The PDK used here is ASAP7 with modified .lib files: the timing, capacitance and power values were changed, while the .lef, .gds and wire RC files are unchanged. All results below are for the modified .lib, and differ from what the original PDK gives.

`config.mk`:
```
export PLATFORM = asap7
export DESIGN_NAME = conv_window_sequencer
export DESIGN_NICKNAME = d
export VERILOG_FILES = /design/src/rtl/conv_window_sequencer.sv
export SDC_FILE = /design/constraint.sdc
export NUM_CORES = 1
export LEC_CHECK = 0
export ABC_AREA = 1
export BC_NLDM_LIB_FILES = /design/modified/asap7sc7p5t_AO_RVT_FF_nldm_211120.lib /design/modified/asap7sc7p5t_INVBUF_RVT_FF_nldm_220122.lib /design/modified/asap7sc7p5t_OA_RVT_FF_nldm_211120.lib /design/modified/asap7sc7p5t_SIMPLE_RVT_FF_nldm_211120.lib /design/modified/asap7sc7p5t_SEQ_RVT_FF_nldm_220123.lib
export BUFFER_PORTS_ARGS = -buffer_cell BUFx2_ASAP7_75t_R
export CELL_PAD_IN_SITES_DETAIL_PLACEMENT = 1
export CELL_PAD_IN_SITES_GLOBAL_PLACEMENT = 2
export CORE_ASPECT_RATIO = 0.75
export CORE_MARGIN = 3
export CORE_UTILIZATION = 40
export CORNER = BC
export CTS_CLUSTER_DIAMETER = 8
export DETAILED_ROUTE_END_ITERATION = 16
export PLACE_DENSITY_LB_ADDON = 0.3
export SYNTH_ARGS = -nofsm -noshare
export SYNTH_HDL_FRONTEND = slang
export SYNTH_SLANG_ARGS = --single-unit
```
`constraint.sdc`:
```
# times in ps, capacitances in fF
create_clock -name clk -period 495 [get_ports clk]
set_input_delay 24.75 -clock clk [delete_from_list [all_inputs] [get_ports clk]]
set_output_delay 24.75 -clock clk [all_outputs]
set_load 1 [all_outputs]
```
`src/rtl/conv_window_sequencer.sv`:
```
// Sliding-window read sequencer for the convolution datapath: walks a KxK window
// over the image buffer and frames the returned taps for the MAC.
`timescale 1ns/1ps
module conv_window_sequencer #(
  parameter int IMG_W  = 28,
  parameter int IMG_H  = 28,
  parameter int K      = 3,
  parameter int ADDR_W = 10
) (
  input  logic              clk,
  input  logic              rst,
  input  logic              conv_start,
  input  logic              out_ready,
  output logic              rd_en,
  output logic [ADDR_W-1:0] rd_addr,
  output logic              mac_valid,
  output logic              mac_first,
  output logic              mac_last,
  output logic              busy,
  output logic              done
);

  localparam int OUT_W = IMG_W - K + 1;
  localparam int OUT_H = IMG_H - K + 1;
  localparam int KW    = (K > 1)     ? $clog2(K)     : 1;
  localparam int OXW   = (OUT_W > 1) ? $clog2(OUT_W) : 1;
  localparam int OYW   = (OUT_H > 1) ? $clog2(OUT_H) : 1;

  localparam logic [KW-1:0]     K_LAST    = KW'(K - 1);
  localparam logic [OXW-1:0]    OX_LAST   = OXW'(OUT_W - 1);
  localparam logic [OYW-1:0]    OY_LAST   = OYW'(OUT_H - 1);
  localparam logic [ADDR_W-1:0] ROW_STEP  = ADDR_W'(IMG_W);
  // Last window of an output row to first window of the next: +IMG_W-(OUT_W-1) = +K.
  localparam logic [ADDR_W-1:0] WRAP_STEP = ADDR_W'(K);

  typedef enum logic [2:0] {
    S_IDLE,
    S_HOLD,
    S_ISSUE,
    S_DRAIN,
    S_DONE
  } state_t;

  state_t state_q, state_d;

  logic [KW-1:0]     kx, ky;
  logic [OXW-1:0]    ox;
  logic [OYW-1:0]    oy;
  logic [ADDR_W-1:0] win_base;  // oy*IMG_W + ox
  logic [ADDR_W-1:0] tap_row;   // ky*IMG_W
  logic              clear, step;
  logic              tap_first, tap_last, win_last;

  assign tap_first = (kx == '0) && (ky == '0);
  assign tap_last  = (kx == K_LAST) && (ky == K_LAST);
  assign win_last  = (ox == OX_LAST) && (oy == OY_LAST);
  assign rd_addr   = win_base + tap_row + ADDR_W'(kx);

  always_ff @(posedge clk or negedge rst) begin
    if (!rst) state_q <= S_IDLE;
    else      state_q <= state_d;
  end

  // NOTE: every signal written here gets a default first, so no path leaves one
  // unassigned and no latch is inferred.
  always_comb begin
    state_d = state_q;
    rd_en   = 1'b0;
    busy    = 1'b1;
    done    = 1'b0;
    clear   = 1'b0;
    step    = 1'b0;
    case (state_q)
      S_IDLE: begin
        busy = 1'b0;
        if (conv_start) begin
          state_d = S_HOLD;
          clear   = 1'b1;
        end
      end
      S_HOLD: begin
        if (out_ready) state_d = S_ISSUE;
      end
      S_ISSUE: begin
        rd_en = 1'b1;
        step  = 1'b1;
        if (tap_last) state_d = win_last ? S_DRAIN : S_HOLD;
      end
      S_DRAIN: state_d = S_DONE;
      S_DONE: begin
        done    = 1'b1;
        state_d = S_IDLE;
      end
      default: state_d = S_IDLE;
    endcase
  end

  // Address generation is pure stepping: row bases advance by IMG_W, no multiply.
  // NOTE: sequential state uses non-blocking assignments so every register samples
  // the pre-edge value of the others.
  always_ff @(posedge clk or negedge rst) begin
    if (!rst) begin
      kx <= '0; ky <= '0; ox <= '0; oy <= '0;
      win_base <= '0;
      tap_row  <= '0;
    end else if (clear) begin
      kx <= '0; ky <= '0; ox <= '0; oy <= '0;
      win_base <= '0;
      tap_row  <= '0;
    end else if (step) begin
      if (kx != K_LAST) begin
        kx <= kx + 1'b1;
      end else begin
        kx <= '0;
        if (ky != K_LAST) begin
          ky      <= ky + 1'b1;
          tap_row <= tap_row + ROW_STEP;
        end else begin
          ky      <= '0;
          tap_row <= '0;
          if (win_last) begin
            ox <= '0; oy <= '0;
            win_base <= '0;
          end else if (ox != OX_LAST) begin
            ox       <= ox + 1'b1;
            win_base <= win_base + ADDR_W'(1);
          end else begin
            ox       <= '0;
            oy       <= oy + 1'b1;
            win_base <= win_base + WRAP_STEP;
          end
        end
      end
    end
  end

  // Buffer read latency is one cycle, so the framing strobes are the issue flags delayed once.
  always_ff @(posedge clk or negedge rst) begin
    if (!rst) begin
      mac_valid <= 1'b0;
      mac_first <= 1'b0;
      mac_last  <= 1'b0;
    end else begin
      mac_valid <= rd_en;
      mac_first <= rd_en && tap_first;
      mac_last  <= rd_en && tap_last;
    end
  end

endmodule

```
`asap7_excerpts/config.mk`:
```
# Excerpt of asap7/config.mk
# A value set with ?= is a default, which the design's own settings replace.
export DONT_USE_CELLS          = *x1p*_ASAP7* *xp*_ASAP7*
export DONT_USE_CELLS          += SDF* ICG*
export MIN_ROUTING_LAYER       ?= M2
export MIN_CLK_ROUTING_LAYER   ?= M4
export MAX_ROUTING_LAYER       ?= M7
```
`asap7_excerpts/tech.lef`:
```
# Excerpt of asap7/lef/asap7_tech_1x_201209.lef
LAYER M2
  TYPE ROUTING ;
  DIRECTION HORIZONTAL ;
  WIDTH 0.018 ;
  PITCH 0.045 0.036 ;
END M2
LAYER M3
  TYPE ROUTING ;
  DIRECTION VERTICAL ;
  PITCH 0.036 ;
  WIDTH 0.018 ;
END M3
LAYER M4
  TYPE ROUTING ;
  DIRECTION HORIZONTAL ;
  PITCH 0.048 ;
  WIDTH 0.024 ;
END M4
LAYER M5
  TYPE ROUTING ;
  DIRECTION VERTICAL ;
  PITCH 0.048 ;
  WIDTH 0.024 ;
END M5
LAYER M6
  TYPE ROUTING ;
  DIRECTION HORIZONTAL ;
  PITCH 0.064 ;
  WIDTH 0.032 ;
END M6
LAYER M7
  TYPE ROUTING ;
  DIRECTION VERTICAL ;
  PITCH 0.064 ;
  WIDTH 0.032 ;
  TYPE ROUTING ;
  DIRECTION VERTICAL ;
END M7
# Excerpt of asap7/lef/asap7sc7p5t_28_R_1x_220121a.lef
SITE asap7sc7p5t
  CLASS CORE ;
  SIZE 0.054 BY 0.270 ;
END asap7sc7p5t
```
`asap7_excerpts/setRC.tcl`:
```
# Excerpt of asap7/setRC.tcl
# kohm/um and fF/um, for estimates until the routed wires are extracted.
set_layer_rc -layer M2 -resistance 4.62311E-02 -capacitance 1.84542E-01
set_layer_rc -layer M3 -resistance 3.63251E-02 -capacitance 1.53955E-01
set_layer_rc -layer M4 -resistance 2.03083E-02 -capacitance 1.89434E-01
set_layer_rc -layer M5 -resistance 1.93005E-02 -capacitance 1.71593E-01
set_layer_rc -layer M6 -resistance 1.18619E-02 -capacitance 1.76146E-01
set_layer_rc -layer M7 -resistance 1.25311E-02 -capacitance 1.47030E-01
set_wire_rc -signal -resistance 3.23151E-02 -capacitance 1.73323E-01
set_wire_rc -clock -resistance 5.13971E-02 -capacitance 1.44549E-01
```
`asap7_excerpts/modified/cells.lib`:
```
/* modified .lib (not the original values) */
/* An excerpt, not the whole library; the values are the modified ones that the flow read. Cells:
   for some kinds of gate, the type with the most instances after synthesis of the first run. It
   also covers part of the worst setup path after layout of the first run. Some of that path's arcs
   have their delay table, with only the index points near the path's slews and loads. Of an arc's
   conditions, only those that set its delay on the path are kept. The other tables are samples, cut
   to their first index points. All files have the units and conditions of the first. Everything
   else is left out. */
/* /design/modified/asap7sc7p5t_AO_RVT_FF_nldm_211120.lib (modified) */
library (asap7sc7p5t_AO_RVT_FF_nldm_211120) {
  delay_model : table_lookup;
  capacitive_load_unit (1,ff);
  leakage_power_unit : "1pW";
  time_unit : "1ps";
  voltage_unit : "1V";
  nom_voltage : 0.77;
  lu_table_template (delay_template_7x7_x1) {
    variable_1 : input_net_transition;
    variable_2 : total_output_net_capacitance;
  }
  cell (AOI21x1_ASAP7_75t_R) {
    area : 0.11664;
    leakage_power () {
      value : 61.4024;
    }
    pin (Y) {
      direction : output;
      function : "(!A1 * !B) + (!A2 * !B)";
      timing () {
        related_pin : "B";
        timing_sense : negative_unate;
        timing_type : combinational;
        when : "(A1 * !A2)";
        cell_fall (delay_template_7x7_x1) {
          index_1 ("40, 80");
          index_2 ("0.72, 1.44, 2.88, 5.76");
          values ( \
            "13.0634, 16.5785, 22.2647, 31.0624", \
            "16.6976, 21.2349, 28.4606, 40.3652" \
          );
        }
      }
    }
    pin (A1) {
      direction : input;
      capacitance : 1.23979;
    }
    pin (A2) {
      direction : input;
      capacitance : 1.08977;
    }
    pin (B) {
      direction : input;
      capacitance : 1.24162;
    }
  }
}
/* /design/modified/asap7sc7p5t_INVBUF_RVT_FF_nldm_220122.lib (modified) */
library (asap7sc7p5t_INVBUF_RVT_FF_nldm_211120) {
  lu_table_template (delay_template_7x7_x1) {
    variable_1 : input_net_transition;
    variable_2 : total_output_net_capacitance;
  }
  cell (BUFx2_ASAP7_75t_R) {
    area : 0.0729;
    pin (Y) {
      direction : output;
      function : "A";
      timing () {
        related_pin : "A";
        timing_sense : positive_unate;
        timing_type : combinational;
        cell_fall (delay_template_7x7_x1) {
          index_1 ("5, 10, 20, 40");
          index_2 ("1.44, 2.88, 5.76");
          values ( \
            "18.8871, 22.0038, 27.3836", \
            "21.1965, 24.3156, 29.6541", \
            "25.6036, 28.735, 34.0773", \
            "32.3075, 35.6213, 41.1458" \
          );
        }
      }
    }
    pin (A) {
      direction : input;
      capacitance : 0.623205;
    }
  }
  cell (BUFx6f_ASAP7_75t_R) {
    area : 0.1458;
    leakage_power () {
      value : 146.121;
    }
    pin (Y) {
      direction : output;
      function : "A";
    }
    pin (A) {
      direction : input;
      capacitance : 1.43981;
    }
  }
  cell (INVx1_ASAP7_75t_R) {
    area : 0.04374;
    leakage_power () {
      value : 18.9174;
    }
    pin (Y) {
      direction : output;
      function : "!A";
      timing () {
        related_pin : "A";
        timing_sense : negative_unate;
        timing_type : combinational;
        cell_rise (delay_template_7x7_x1) {
          index_1 ("20, 40, 80");
          index_2 ("1.44, 2.88, 5.76");
          values ( \
            "22.647, 31.5056, 46.4087", \
            "30.157, 42.0238, 59.9929", \
            "40.7488, 56.5676, 80.7585" \
          );
        }
      }
    }
    pin (A) {
      direction : input;
      capacitance : 0.786273;
    }
  }
}
/* /design/modified/asap7sc7p5t_OA_RVT_FF_nldm_211120.lib (modified) */
library (asap7sc7p5t_OA_RVT_FF_nldm_211120) {
  lu_table_template (delay_template_7x7_x1) {
    variable_1 : input_net_transition;
    variable_2 : total_output_net_capacitance;
  }
  cell (OAI21x1_ASAP7_75t_R) {
    area : 0.11664;
    leakage_power () {
      value : 72.3439;
    }
    pin (Y) {
      direction : output;
      function : "(!A1 * !A2) + (!B)";
      timing () {
        related_pin : "A2";
        timing_sense : negative_unate;
        timing_type : combinational;
        cell_rise (delay_template_7x7_x1) {
          index_1 ("20, 40");
          index_2 ("0.72, 1.44");
          values ( \
            "14.8712, 17.9169", \
            "18.5774, 22.2967" \
          );
        }
      }
    }
    pin (A1) {
      direction : input;
      capacitance : 1.22682;
    }
    pin (A2) {
      direction : input;
      capacitance : 1.06813;
    }
    pin (B) {
      direction : input;
      capacitance : 1.3651;
    }
  }
}
/* /design/modified/asap7sc7p5t_SIMPLE_RVT_FF_nldm_211120.lib (modified) */
library (asap7sc7p5t_SIMPLE_RVT_FF_nldm_250407) {
  lu_table_template (delay_template_7x7) {
    variable_1 : input_net_transition;
    variable_2 : total_output_net_capacitance;
  }
  power_lut_template (power_template_7x7) {
    variable_1 : input_transition_time;
    variable_2 : total_output_net_capacitance;
  }
  cell (AND3x1_ASAP7_75t_R) {
    area : 0.08748;
    cell_leakage_power : 58.6789;
    leakage_power () {
      value : 58.6789;
    }
    pin (Y) {
      direction : output;
      function : "(A * B * C)";
      timing () {
        related_pin : "A";
        timing_sense : positive_unate;
        timing_type : combinational;
        cell_rise (delay_template_7x7) {
          index_1 ("5, 10");
          index_2 ("0.72, 1.44, 2.88");
          values ( \
            "16.5154, 19.1996, 23.783", \
            "17.8321, 20.5013, 25.0776" \
          );
        }
      }
    }
    pin (A) {
      direction : input;
      capacitance : 0.75132;
    }
    pin (B) {
      direction : input;
      capacitance : 0.704314;
    }
    pin (C) {
      direction : input;
      capacitance : 0.74223;
    }
  }
  cell (FAx1_ASAP7_75t_R) {
    area : 0.20412;
    cell_leakage_power : 87.258;
    leakage_power () {
      value : 87.258;
    }
    pin (CON) {
      direction : output;
      function : "(!A * !B) + (!A * !CI) + (!B * !CI)";
    }
    pin (SN) {
      direction : output;
      function : "(A * B * !CI) + (A * !B * CI) + (!A * B * CI) + (!A * !B * !CI)";
      timing () {
        related_pin : "A";
        timing_sense : non_unate;
        timing_type : combinational;
        cell_fall (delay_template_7x7) {
          index_1 ("10, 20, 40");
          index_2 ("1.44, 2.88");
          values ( \
            "51.5004, 76.2795", \
            "54.8122, 79.6766", \
            "60.6797, 86.0499" \
          );
        }
      }
    }
    pin (A) {
      direction : input;
      capacitance : 2.18631;
    }
    pin (B) {
      direction : input;
      capacitance : 2.39892;
    }
    pin (CI) {
      direction : input;
      capacitance : 1.76688;
    }
  }
  cell (NAND2x1_ASAP7_75t_R) {
    area : 0.08748;
    cell_leakage_power : 55.4973;
    leakage_power () {
      value : 55.4973;
    }
    pin (Y) {
      direction : output;
      function : "(!A) + (!B)";
      timing () {
        related_pin : "B";
        timing_sense : negative_unate;
        timing_type : combinational;
        cell_rise (delay_template_7x7) {
          index_1 ("20, 40, 80");
          index_2 ("2.88, 5.76, 11.52");
          values ( \
            "21.4084, 31.0228, 49.9714", \
            "28.2706, 39.5393, 58.5936", \
            "38.0484, 52.9649, 75.7253" \
          );
        }
      }
      internal_power () {
        related_pin : "B";
        rise_power (power_template_7x7) {
          index_1 ("5, 10");
          index_2 ("0.72, 1.44");
          values ( \
            "0.178704, 0.195382", \
            "0.162989, 0.177458" \
          );
        }
      }
    }
    pin (A) {
      direction : input;
      capacitance : 0.971082;
    }
    pin (B) {
      direction : input;
      capacitance : 0.972495;
    }
  }
  cell (NOR2x1_ASAP7_75t_R) {
    area : 0.08748;
    cell_leakage_power : 33.0285;
    leakage_power () {
      value : 33.0285;
    }
    pin (Y) {
      direction : output;
      function : "(!A * !B)";
      timing () {
        related_pin : "A";
        timing_sense : negative_unate;
        timing_type : combinational;
        cell_fall (delay_template_7x7) {
          index_1 ("20, 40");
          index_2 ("0.72, 1.44");
          values ( \
            "14.4298, 17.4908", \
            "18.5745, 22.6027" \
          );
        }
      }
    }
    pin (A) {
      direction : input;
      capacitance : 1.14391;
    }
    pin (B) {
      direction : input;
      capacitance : 1.1594;
    }
  }
  cell (OR4x1_ASAP7_75t_R) {
    area : 0.10206;
    cell_leakage_power : 62.144;
    leakage_power () {
      value : 62.144;
    }
    pin (Y) {
      direction : output;
      function : "(A) + (B) + (C) + (D)";
      timing () {
        related_pin : "A";
        timing_sense : positive_unate;
        timing_type : combinational;
        cell_rise (delay_template_7x7) {
          index_1 ("5, 10");
          index_2 ("0.72, 1.44, 2.88");
          values ( \
            "17.7216, 21.3807, 28.2429", \
            "20.2537, 23.9172, 30.7995" \
          );
        }
      }
    }
    pin (A) {
      direction : input;
      capacitance : 0.801455;
    }
    pin (B) {
      direction : input;
      capacitance : 0.748647;
    }
    pin (C) {
      direction : input;
      capacitance : 0.747047;
    }
    pin (D) {
      direction : input;
      capacitance : 0.76914;
    }
  }
  cell (TIEHIx1_ASAP7_75t_R) {
    area : 0.04374;
    cell_leakage_power : 0.44972;
    leakage_power () {
      value : 0.44972;
    }
    pin (H) {
      direction : output;
      function : "1";
    }
  }
  cell (XOR2x2_ASAP7_75t_R) {
    area : 0.16038;
    cell_leakage_power : 116.713;
    leakage_power () {
      value : 116.713;
    }
    pin (Y) {
      direction : output;
      function : "(A * !B) + (!A * B)";
      timing () {
        related_pin : "A";
        timing_sense : non_unate;
        timing_type : combinational;
        cell_rise (delay_template_7x7) {
          index_1 ("5, 10, 20");
          index_2 ("1.44, 2.88");
          values ( \
            "36.3799, 40.4514", \
            "38.6908, 42.7688", \
            "42.7098, 46.7912" \
          );
        }
      }
      internal_power () {
        related_pin : "B";
        rise_power (power_template_7x7) {
          index_1 ("5, 10");
          index_2 ("1.44, 2.88");
          values ( \
            "1.49648, 1.51211", \
            "1.48231, 1.5011" \
          );
        }
      }
    }
    pin (A) {
      direction : input;
      capacitance : 0.866369;
    }
    pin (B) {
      direction : input;
      capacitance : 0.941114;
    }
  }
}
/* /design/modified/asap7sc7p5t_SEQ_RVT_FF_nldm_220123.lib (modified) */
library (asap7sc7p5t_SEQ_RVT_FF_nldm_220123) {
  lu_table_template (delay_template_7x7) {
    variable_1 : input_net_transition;
    variable_2 : total_output_net_capacitance;
  }
  power_lut_template (passive_power_template_7x1) {
    variable_1 : input_transition_time;
  }
  cell (DFFASRHQNx1_ASAP7_75t_R) {
    area : 0.37908;
    leakage_power () {
      value : 167.79;
    }
    pin (QN) {
      direction : output;
      function : "IQN";
      timing () {
        related_pin : "CLK";
        timing_sense : non_unate;
        timing_type : rising_edge;
        cell_rise (delay_template_7x7) {
          index_1 ("20, 40");
          index_2 ("5.76, 11.52");
          values ( \
            "101.772, 129.646", \
            "108.41, 136.273" \
          );
        }
      }
    }
    pin (CLK) {
      direction : input;
      capacitance : 0.437742;
      internal_power () {
        when : "(!D * !RESETN * !SETN * !QN)";
        rise_power (passive_power_template_7x1) {
          index_1 ("5, 10");
          values ( \
            "0.25422, 0.250542" \
          );
        }
      }
    }
    pin (D) {
      direction : input;
      capacitance : 0.542383;
    }
    pin (RESETN) {
      direction : input;
      capacitance : 0.698531;
    }
    pin (SETN) {
      direction : input;
      capacitance : 1.01308;
    }
    ff (IQN,IQNN) {
      clear : "!SETN";
      clocked_on : "CLK";
      next_state : "!D";
      preset : "!RESETN";
    }
  }
}
```
(results with the modified .lib)
# ---- The excerpt's cells in the synthesized netlist of the first run
# lib_cell count total_area_um2
set synth_cells_by_type {}
lappend synth_cells_by_type {NAND2x1 60 5.249}
lappend synth_cells_by_type {INVx1 53 2.318}
lappend synth_cells_by_type {DFFASRHQNx1 38 14.405}
lappend synth_cells_by_type {AND3x1 29 2.537}
lappend synth_cells_by_type {NOR2x1 28 2.449}
lappend synth_cells_by_type {AOI21x1 21 2.449}
lappend synth_cells_by_type {OAI21x1 21 2.449}
lappend synth_cells_by_type {XOR2x2 18 2.887}
lappend synth_cells_by_type {FAx1 2 0.408}
lappend synth_cells_by_type {BUFx6f 2 0.292}
lappend synth_cells_by_type {OR4x1 1 0.102}
lappend synth_cells_by_type {BUFx2 1 0.073}
lappend synth_cells_by_type {TIEHIx1 1 0.044}
lappend synth_cells_by_type {{other types (15)} 78 8.092}
lappend synth_cells_by_type {total 353 43.755}

# ---- Slew, load and delay along the final worst setup path of the first run
# Loads are pin plus wire capacitance. Wire resistance can move a delay away from a plain table lookup.
dict set report layout_launch {
  path_type {reg2out}
  launch_clock_arrival_ps 58.4
}
# lib_cell pins edge_in_out input_wire_delay_ps input_transition_ps output_load_fF arc_delay_ps t_out_ps
set layout_path_arcs {}
lappend layout_path_arcs {DFFASRHQNx1 {CLK to QN} {rise to rise} 0.0 20.7 5.80 101.9 160.3}
lappend layout_path_arcs {INVx2 {A to Y} {rise to fall} 0.7 75.9 3.85 35.3 196.2}
lappend layout_path_arcs {NAND2x1 {B to Y} {fall to rise} 0.5 49.1 3.27 32.0 228.8}
lappend layout_path_arcs {FAx1 {A to SN} {rise to fall} 0.2 39.0 1.82 66.8 295.9}
lappend layout_path_arcs {INVx1 {A to Y} {fall to rise} 0.1 62.9 2.28 44.4 340.4}
lappend layout_path_arcs {AOI21x1 {B to Y} {rise to fall} 0.1 55.3 2.37 22.3 362.8}
lappend layout_path_arcs {NAND2x1 {A to Y} {fall to rise} 0.2 28.6 1.16 19.5 382.5}
lappend layout_path_arcs {NOR2x1 {A to Y} {rise to fall} 0.1 20.6 1.16 16.4 399.0}
lappend layout_path_arcs {OAI21x1 {A2 to Y} {fall to rise} 0.1 20.7 1.17 16.9 416.0}
lappend layout_path_arcs {NAND2x1 {B to Y} {rise to fall} 0.1 20.3 0.65 9.1 425.2}
lappend layout_path_arcs {BUFx2 {A to Y} {fall to fall} 0.0 11.2 1.25 21.2 446.5}
dict set report layout_capture {
  arrival_time_ps 446.6
  required_ps 470.2
  path_slack_ps 23.6
}

(results with the modified .lib)
==> impl_metrics.ini, run 1 <==
[outcome]
status = finished clean

[cells_and_area]
utilization_pct = 47.2
syn_to_final_growth_pct = 12.3
diodes = 0
multi_input_area_sq_um = 26.0
drive_gt1_share_pct = 23.6
final_nets = 422
filler_cell_count = 739
regArea_sq_um = 14.4

[floorplanning]
start_util_pct = 42.1
ioPinCount = 20
coreArea_sq_um = 104
die_height_um = 15.1
die_x_um = 18.1
die_area_sq_um = 272
rows = 32

[sta]
min_period_ps = 471
finalWorstSetupSlack_ps = 23.6
slew_violations = 0
finalHoldViolCount = 0
fin_hold_ws_ps = 6.41
fin_tns_setup_ps = 0
finClkSkew_ps = 4.43
min_period_over_period_pct = 95.2
max_clock_freq_mhz = 2120
setup_viol = 0
tightest_slew_ps = 153
relSlewSlack_pct = 52.1

[routing]
vias = 2932
via_per_inst = 6.11
drt_iter0_drc = 55
drtAntennaViolNets = 0
wirelength_um = 843
drcViolationCount = 0
wire_per_inst_um = 1.76
drt_pass1_iterations = 4

[setup_path]
crit_type = flop to output pin
worstPathRequired_ps = 470
arrival_ps = 447
cp_max_fo = 5
cp-start-kind = flop
endpoint_kind = output pin

[cts]
root_buffer = BUFx4
insertion_delay_ps = 60
clk_pin_slew_ps = 21
cts_inserted_buffers = 5
clock_path_buffers = 2
htreeDepth = 2
cts.sinks = 38
cts_tree = built

[global_route]
grt_usage_pct = 3.89
grt-ovfl-total = 0
grt_pass1_vias = 2857
grt_pass1_wl_um = 1400
grt_max_degree = 39

[synthesis]
yosys.cell_types.count = 28
synth-main-ff-cell = DFFASRHQNx1
yosysTopAreaCell = DFFASRHQNx1
syn_inst = 353
seq_area_frac_synth_pct = 32.9
synthTopCellsByArea = DFFASRHQNx1 (33%), NAND2x1 (12%), XOR2x2 (6.6%)
ys_warn_count = 1
syn_area_per_cell_sq_um = 0.124
syn-cell-area_sq_um = 43.8
async_flop_share_pct = 100
ys_seq_elements = 38
synth.top_cell.area_share_pct = 32.9

[power_and_ir_drop]
max-vdd-ir-drop_v = 0.00243
p_leak_nw = 21.0
powerDensity_nw_per_um2 = 13000
p_total_mw = 0.640

[place]
portBuffers = 19
place_ws_ps = 50.5
dpl.hpwl_um = 680
gp_congestion = 0.531

[job]
cap_violations = 0

[worst_hold_path]
hp-class = primary input to flop
==> layout make-up <==
cell class	instances	share of cell area (%)
Inverter	59	5.58
Sequential cell	38	29.3
Tie cell	38	3.38
Multi-Input combinational cell	250	53.0
Timing Repair Buffer	24	3.62
Tap cell	64	3.80
Clock buffer	7	1.33
==> sequential cells by signal (all words and copies together) (netlist names) <==
| register | count |
|---|---|
| kx | 2 |
| oy | 5 |
| ox | 5 |
| mac_valid | 1 |
| mac_first | 1 |
| ky | 2 |
| tap_row | 8 |
| state_q | 3 |
| win_base | 10 |
| mac_last | 1 |
==> cell families after synthesis <==
logic type	Yosys count	share of synthesized area [%]
AOI/OAI and AO/OA	70	17.1
other	1	0.100
adders and majority gates	2	0.933
xor gates and xnor gates	20	7.33
DFF	38	32.9
buffers and inverters	64	7.46
and+or+nand+nor	158	34.2
==> Yosys cell counts, types with 5 or more instances <==
| library cell | n |
|---|---|
| AND3x1 | 29 |
| DFFASRHQNx1 | 38 |
| NAND2x2 | 5 |
| NAND2x1 | 60 |
| AOI21x1 | 21 |
| XOR2x2 | 18 |
| NAND3x1 | 5 |
| AO21x1 | 20 |
| NOR2x1 | 28 |
| OAI21x1 | 21 |
| AND2x2 | 20 |
| OA21x2 | 8 |
| INVx1 | 53 |
==> where the power goes <==
part	internal [mW]	switching, mW
logic	0.198	0.218
registers	0.0989	0.0573
clock network	0.0322	0.0347
total	0.330	0.310
==> final timing paths <==
check / startpoint / end / slack [ps] / depth (start not counted)
hold / removal: conv_start / state_q[1] / 6 / 4
setup reg to reg: kx[0] / oy[0] / 138 / 8
setup / recovery: win_base[4] / rd_addr[9] / 24 / 10
hold reg to reg: ky[0] / mac_first / 71 / 1
min in group asynchronous: rst / mac_valid / 12 / 3
max in group asynchronous: rst / win_base[6] / 450 / 3
==> layer usage <==
metal / wire [um] / part of all wire, % / up-vias / global-route usage [%]
M2: 396 / 47 / 1640 / 9.78
M6: 0 / 0 / 0 / 0
M1: - / - / 1190 / -
M7: 0 / 0 / - / 0
M4: 45 / 5.3 / 22 / 1.41
M5: 11 / 1.3 / 0 / 0.471
M3: 390 / 46 / 80 / 7.19
==> worst max-delay path, cell delays in order, from the launching register on <==
cell and delay (ps):
DFFASRHQNx1 102, INVx2 35, NAND2x1 32, FAx1 67, INVx1 44, AOI21x1 22
NAND2x1 19, NOR2x1 16, OAI21x1 17, NAND2x1 9, BUFx2 21
==> repair_timing <==
item,4_1_cts,5_1_grt
hold buffers,3,0
pin swaps,1,0
hold endpoints to repair,39,0
setup buffers,1,0
gates resized for setup,0,1
setup endpoints to repair,1,3
==> through the flow <==
| step | instance area [sq um] | instances |
|---|---|---|
| 2_1_floorplan | 45.4 | 390 |
| 3_3_place_gp | 48.2 | 469 |
| 3_5_place_dp | 48.2 | 469 |
| 4_1_cts | 49.1 | 480 |
| 5_1_grt | 49.1 | 480 |
| 6_report | 49.1 | 480 |
==> placed cells by master (no fill, tap or decap), types with 18 or more instances in the layout <==
cell and n:
NAND2x1 60, INVx1 52, DFFASRHQNx1 38, TIEHIx1 38, AND3x1 29, NOR2x1 28
BUFx2 24, OAI21x1 21, AOI21x1 21, AND2x2 20, AO21x1 20, XOR2x2 18
Note: power is estimated with default switching activity, not from simulation.
==> inputs of run 2 (changes only) <==
- CORE_UTILIZATION: 40 -> 37
- clock period: 495 -> 431 ps (I/O delays scaled with it)
(results with the modified .lib)
==> run 2 against run 1 <==
Against the previous run:
- first-iteration DRC count shrank 31%
- power grew 23%
- register-to-register slack lost 61 ps
- cell count grew 3.8%
- utilization shrank 1.7 points
- routed wire length grew 5.9%
- clock skew shrank 1.5 ps
- critical endpoint is now rd_addr[7]
- largest cell class unchanged
==> impl_metrics.ini, run 2 (synthesized netlist as in run 1, its figures left out) <==
[worst_hold_path]
hp-start = out_ready
hp-class = primary input to flop
timing.hold.worst_endpoint = state_q[0]
hold_depth = 4

[sta]
max_clock_freq_mhz = 2390
rsz0062_at_grt = yes
setup_viol = 0
finalHoldViolCount = 0
min_period_over_period_pct = 96.9
finalWorstSetupSlack_ps = 13.2
slew_violations = 0
fin_hold_ws_ps = 3.14
min_period_ps = 418
tightest_slew_ps = 157
finClkSkew_ps = 2.93
relSlewSlack_pct = 50.9

[floorplanning]
coreArea_sq_um = 112
die_x_um = 18.6
ioPinCount = 20
die_height_um = 15.4
die_area_sq_um = 286
rows = 33
start_util_pct = 39.2

[cts]
htreeDepth = 2
root_buffer = BUFx4
clk_pin_slew_ps = 22
cts_inserted_buffers = 5
cts.sinks = 38
cts_tree = built
clock_path_buffers = 2
insertion_delay_ps = 61

[place]
portBuffers = 19
place_ws_ps = 46.9
dpl_cell_area_sq_um = 48.7
dpl.hpwl_um = 708
gp_congestion = 0.533

[routing]
drtAntennaViolNets = 0
drt_iter0_drc = 38
wl_m3_um = 406
drt_pass1_iterations = 2
via_per_inst = 6.17
drcViolationCount = 0
wirelength_um = 893
wire_per_inst_um = 1.79
vias = 3073
wl_m2_um = 416
wl_m4_um = 49

[setup_path]
critical-path-max-stage-delay_ps = 84
rrSetupSlack_ps = 77
endpoint_kind = output pin
cp_max_fo = 2
cp-start-kind = flop
reg2reg_depth = 9
crit_type = flop to output pin
worstReg2RegStart = kx[0]
r2r_end = oy[0]
cp_cell_sequence = INVx2 > NAND2x2 > FAx1 > INVx1 > AOI21x1 > BUFx3 > AOI21x1 > NAND2x1 > NAND2x1 > BUFx3
arrival_ps = 396
crit_slowest_cell = DFFASRHQNx1
worstPathRequired_ps = 409

[global_route]
grt_pass1_wl_um = 1470
grt_max_degree = 39
grt_usage_pct = 3.87
grt_pass1_vias = 2946
grt-ovfl-total = 0

[power_and_ir_drop]
power_frac_seq_pct = 21.3
p_sw_share_pct = 47.1
max-vdd-ir-drop_v = 0.00283
combPwrFrac_pct = 68.0
p_total_mw = 0.787
powerDensity_nw_per_um2 = 15500
p_leak_nw = 22.1
p_clk_share_pct = 10.7
power.switching_mw = 0.371
p_int_mw = 0.416

[cells_and_area]
regArea_sq_um = 14.4
largest_reg_flops = 10
multi_input_area_sq_um = 26.2
layout_common_cells = NAND2x1 (58), INVx1 (50), DFFASRHQNx1 (38), TIEHIx1 (38), AND3x1 (29)
filler_cell_count = 760
diodes = 0
layout_commonest_cell = NAND2x1
final_area_sq_um = 50.8
drive_gt1_share_pct = 27.3
top_regs = win_base x10, tap_row x8
syn_to_final_growth_pct = 16.2
regMostFlops = win_base
final_nets = 437

[outcome]
status = finished clean

[job]
cap_violations = 0
run 2: cell types whose count changed in the layout (fill, tap and decap cells not counted), sizes merged:
| cell | previous run | this run |
|---|---|---|
| BUF | 31 | 46 |
| INV | 59 | 60 |
run 2: stage by stage:
step | setup TNS [ps] | cells | utilization, %
final | 0 | 498 | 45.5
after global routing | -26.5 | 498 | 45.5
after CTS | 0 | 496 | 45.3
after detailed placement | 0 | 476 | 43.6
after global placement | 0 | 476 | 43.6
after floorplan | 0 | 390 | -
run 2: routing by layer:
metal | up-vias | track usage [%] | share of wire [%]
M2 | 1739 | 9.47 | 47
M3 | 84 | 7.12 | 45
M1 | 1221 | - | -
M6 | 0 | 0 | 0
M5 | 0 | 0.756 | 2.2
M7 | - | 0 | 0
M4 | 29 | 1.43 | 5.5
run 2: worst max-delay path, delay by kind of cell (launching register included):
kind	cells	cell delay, ps
flops	1	84
buf+inv	4	121
compound gates	2	32
simple gates	3	38
fa+ha+maj	1	60
run 2: area by class of cell:
cell class | count | area share [%]
Tap cell | 66 | 3.79
Clock inverter | 1 | 0.0861
Sequential cell | 38 | 28.3
Clock buffer | 7 | 1.43
Timing Repair Buffer | 39 | 6.14
Tie cell | 38 | 3.27
Multi-Input combinational cell | 250 | 51.5
Inverter | 59 | 5.48
run 2: how the worst max path moves through the flow:
stage,slack (ps),from,end,depth (start not counted)
floorplan,38,win_base[4],rd_addr[9],9
global placement,52,win_base[2],rd_addr[9],11
detailed placement,47,win_base[2],rd_addr[9],11
CTS,0.8,kx[1],rd_addr[9],11
global route,-9,win_base[4],rd_addr[9],10
finish,13,win_base[4],rd_addr[7],10
run 2: power groups by stage:
stage | sequential (mW) | clock (mW) | combinational [mW]
finish | 0.167 | 0.0842 | 0.535
global route | 0.171 | 0.0907 | 0.566
CTS | 0.167 | 0.0862 | 0.532
detailed placement | 0.173 | 0 | 0.502
global placement | 0.172 | 0 | 0.499
floorplan | 0.166 | 0 | 0.410
run 2: what timing repair did:
item,CTS,global route
hold buffers,4,0
endpoints found under the setup margin,5,5
pin swaps,4,4
gates resized for setup,4,5
hold endpoints to repair,40,0
setup buffers,8,2
==> inputs of run 3 (changes only) <==
- REMOVE_ABC_BUFFERS: default -> 1
(results with the modified .lib)
==> run 3 against run 2 <==
Against the previous run:
- die area is the same
- non-clock buffer count down 3
- via count down 1.0%
- hold slack lost 0.087 ps
- highest routed layer unchanged
- clock power decreased by 9.3%
- power down 3.2%
- sequential share of layout area increased by 0.20 points
- combinational power down 3%
- utilization decreased by 0.33 points
- flip-flop and latch count did not move
==> impl_metrics.ini, run 3 (synthesized netlist as in run 1, its figures left out) <==
[setup_path]
crit_path_frequent_cell = NAND2x1
critical-path-max-stage-delay_ps = 82
crit_type = flop to output pin
cp_max_fo = 2
cp-start-kind = flop
path_delay_family = buffers and inverters
cp_num_buf_inv = 3
crit_slowest_cell = DFFASRHQNx1
worstPathRequired_ps = 409
endpoint_kind = output pin
cp_cell_sequence = INVx2 > NAND2x2 > FAx1 > INVx1 > AOI21x1 > NAND2x1 > NOR2x1 > OAI21x1 > NAND2x1 > BUFx3
arrival_ps = 400

[sta]
max_clock_freq_mhz = 2370
rsz0062_at_grt = yes
setup_viol = 0
slew_violations = 0
finalHoldViolCount = 0
fin_tns_setup_ps = 0
finClkSkew_ps = 3.64
min_period_over_period_pct = 97.7
tightest_slew_ps = 152
relSlewSlack_pct = 52.5
min_period_ps = 421

[cells_and_area]
drive_gt1_share_pct = 26.9
regMostFlops = win_base
diodes = 0
layout_commonest_cell = NAND2x1
top_regs = win_base x10, tap_row x8
layout_common_cells = NAND2x1 (58), INVx1 (49), DFFASRHQNx1 (38), TIEHIx1 (38), AND3x1 (29)
syn_to_final_growth_pct = 15.3
filler_cell_count = 753
regArea_sq_um = 14.4
final_area_sq_um = 50.5
final_nets = 434
multi_input_area_sq_um = 26.2
largest_reg_flops = 10

[routing]
wirelength_um = 865
drcViolationCount = 0
vias = 3041
via_per_inst = 6.16
drt_iter0_drc = 57
drtAntennaViolNets = 0
wire_per_inst_um = 1.75
drt_pass1_iterations = 2

[outcome]
status = finished clean

[global_route]
grt-ovfl-total = 0
grt_pass1_vias = 2807
grt_pass1_wl_um = 1410
grt_max_degree = 39
grt_usage_pct = 3.71

[cts]
cts_tree = built
clk_pin_slew_ps = 22
clock_path_buffers = 2
cts.sinks = 38
cts_inserted_buffers = 5
root_buffer = BUFx4
htreeDepth = 2
insertion_delay_ps = 60

[power_and_ir_drop]
p_clk_share_pct = 10.0
power.switching_mw = 0.362
p_sw_share_pct = 47.6
powerDensity_nw_per_um2 = 15100
power_frac_seq_pct = 21.7
p_leak_nw = 22.0
combPwrFrac_pct = 68.3
p_int_mw = 0.399
max-vdd-ir-drop_v = 0.00255

[floorplanning]
die_area_sq_um = 286
start_util_pct = 39.2
rows = 33
coreArea_sq_um = 112
die_height_um = 15.4
ioPinCount = 20
die_x_um = 18.6

[place]
portBuffers = 19
dpl.hpwl_um = 700
dpl_cell_area_sq_um = 48.7
gp_congestion = 0.527

[job]
cap_violations = 0

[worst_hold_path]
hp-class = primary input to flop
-- run 3: power by group through the flow --
stage,clock network [mW],logic (mW),registers (mW)
after floorplan,0,0.388,0.177
after detailed placement,0,0.501,0.174
after global routing,0.0827,0.549,0.168
after CTS,0.0782,0.519,0.169
final,0.0764,0.520,0.165
after global placement,0,0.497,0.173
-- run 3: final timing paths --
check	startpoint	endpoint	slack [ps]	cells after the start
hold / removal	out_ready	state_q[0]	3	4
max in group asynchronous	rst	win_base[6]	389	3
setup reg to reg	state_q[1]	oy[0]	82	7
setup / recovery	win_base[4]	rd_addr[9]	10	10
min in group asynchronous	rst	ky[1]	6	3
hold reg to reg	ky[0]	mac_first	72	1
-- run 3: metrics by stage --
stage | utilization, % | cells | total power [mW] | setup WS [ps] | hold slack, ps
after floorplan | - | 385 | 0.565 | 37.9 | -7.02
after global placement | 43.6 | 476 | 0.670 | 50.5 | 43.9
after detailed placement | 43.6 | 476 | 0.675 | 47.9 | 44.3
after CTS | 44.9 | 492 | 0.766 | 0.0499 | 1.61
after global routing | 45.2 | 494 | 0.800 | -9.93 | 2.69
final | 45.2 | 494 | 0.761 | 9.76 | 3.05
-- run 3: routing by layer --
| metal | vias to the layer above | wire length [um] | global-route usage [%] |
|---|---|---|---|
| M1 | 1214 | - | - |
| M2 | 1727 | 404 | 9.21 |
| M3 | 75 | 395 | 6.77 |
| M4 | 25 | 48 | 1.40 |
| M5 | 0 | 15 | 0.646 |
| M6 | 0 | 0 | 0 |
| M7 | - | 0 | 0 |
-- run 3: area by class of cell --
class | instances | area share [%]
inverter | 59 | 5.55
sequential | 38 | 28.5
tap | 66 | 3.81
clock buffer | 7 | 1.30
timing repair buffer | 36 | 5.66
multi-input combinational | 250 | 51.8
tie | 38 | 3.29
-- run 3: worst reg2reg max path, stage by stage, from the launching register on --
cell and delay, ps:
DFFASRHQNx1 105, AND3x4 36, NAND2x2 25, NAND2x2 28, NAND2x2 46, NOR2x2 38, NAND2x1 25, OA21x2 26
-- run 3: timing repair --
item                                    in CTS  in global routing
endpoints found under the hold margin       40                  0
cloned                                       0                  0
hold buffers                                 4                  0
endpoints found under the setup margin       5                  5
setup buffers                                5                  2
gates resized for setup                      3                  7
pin swaps                                    1                  7
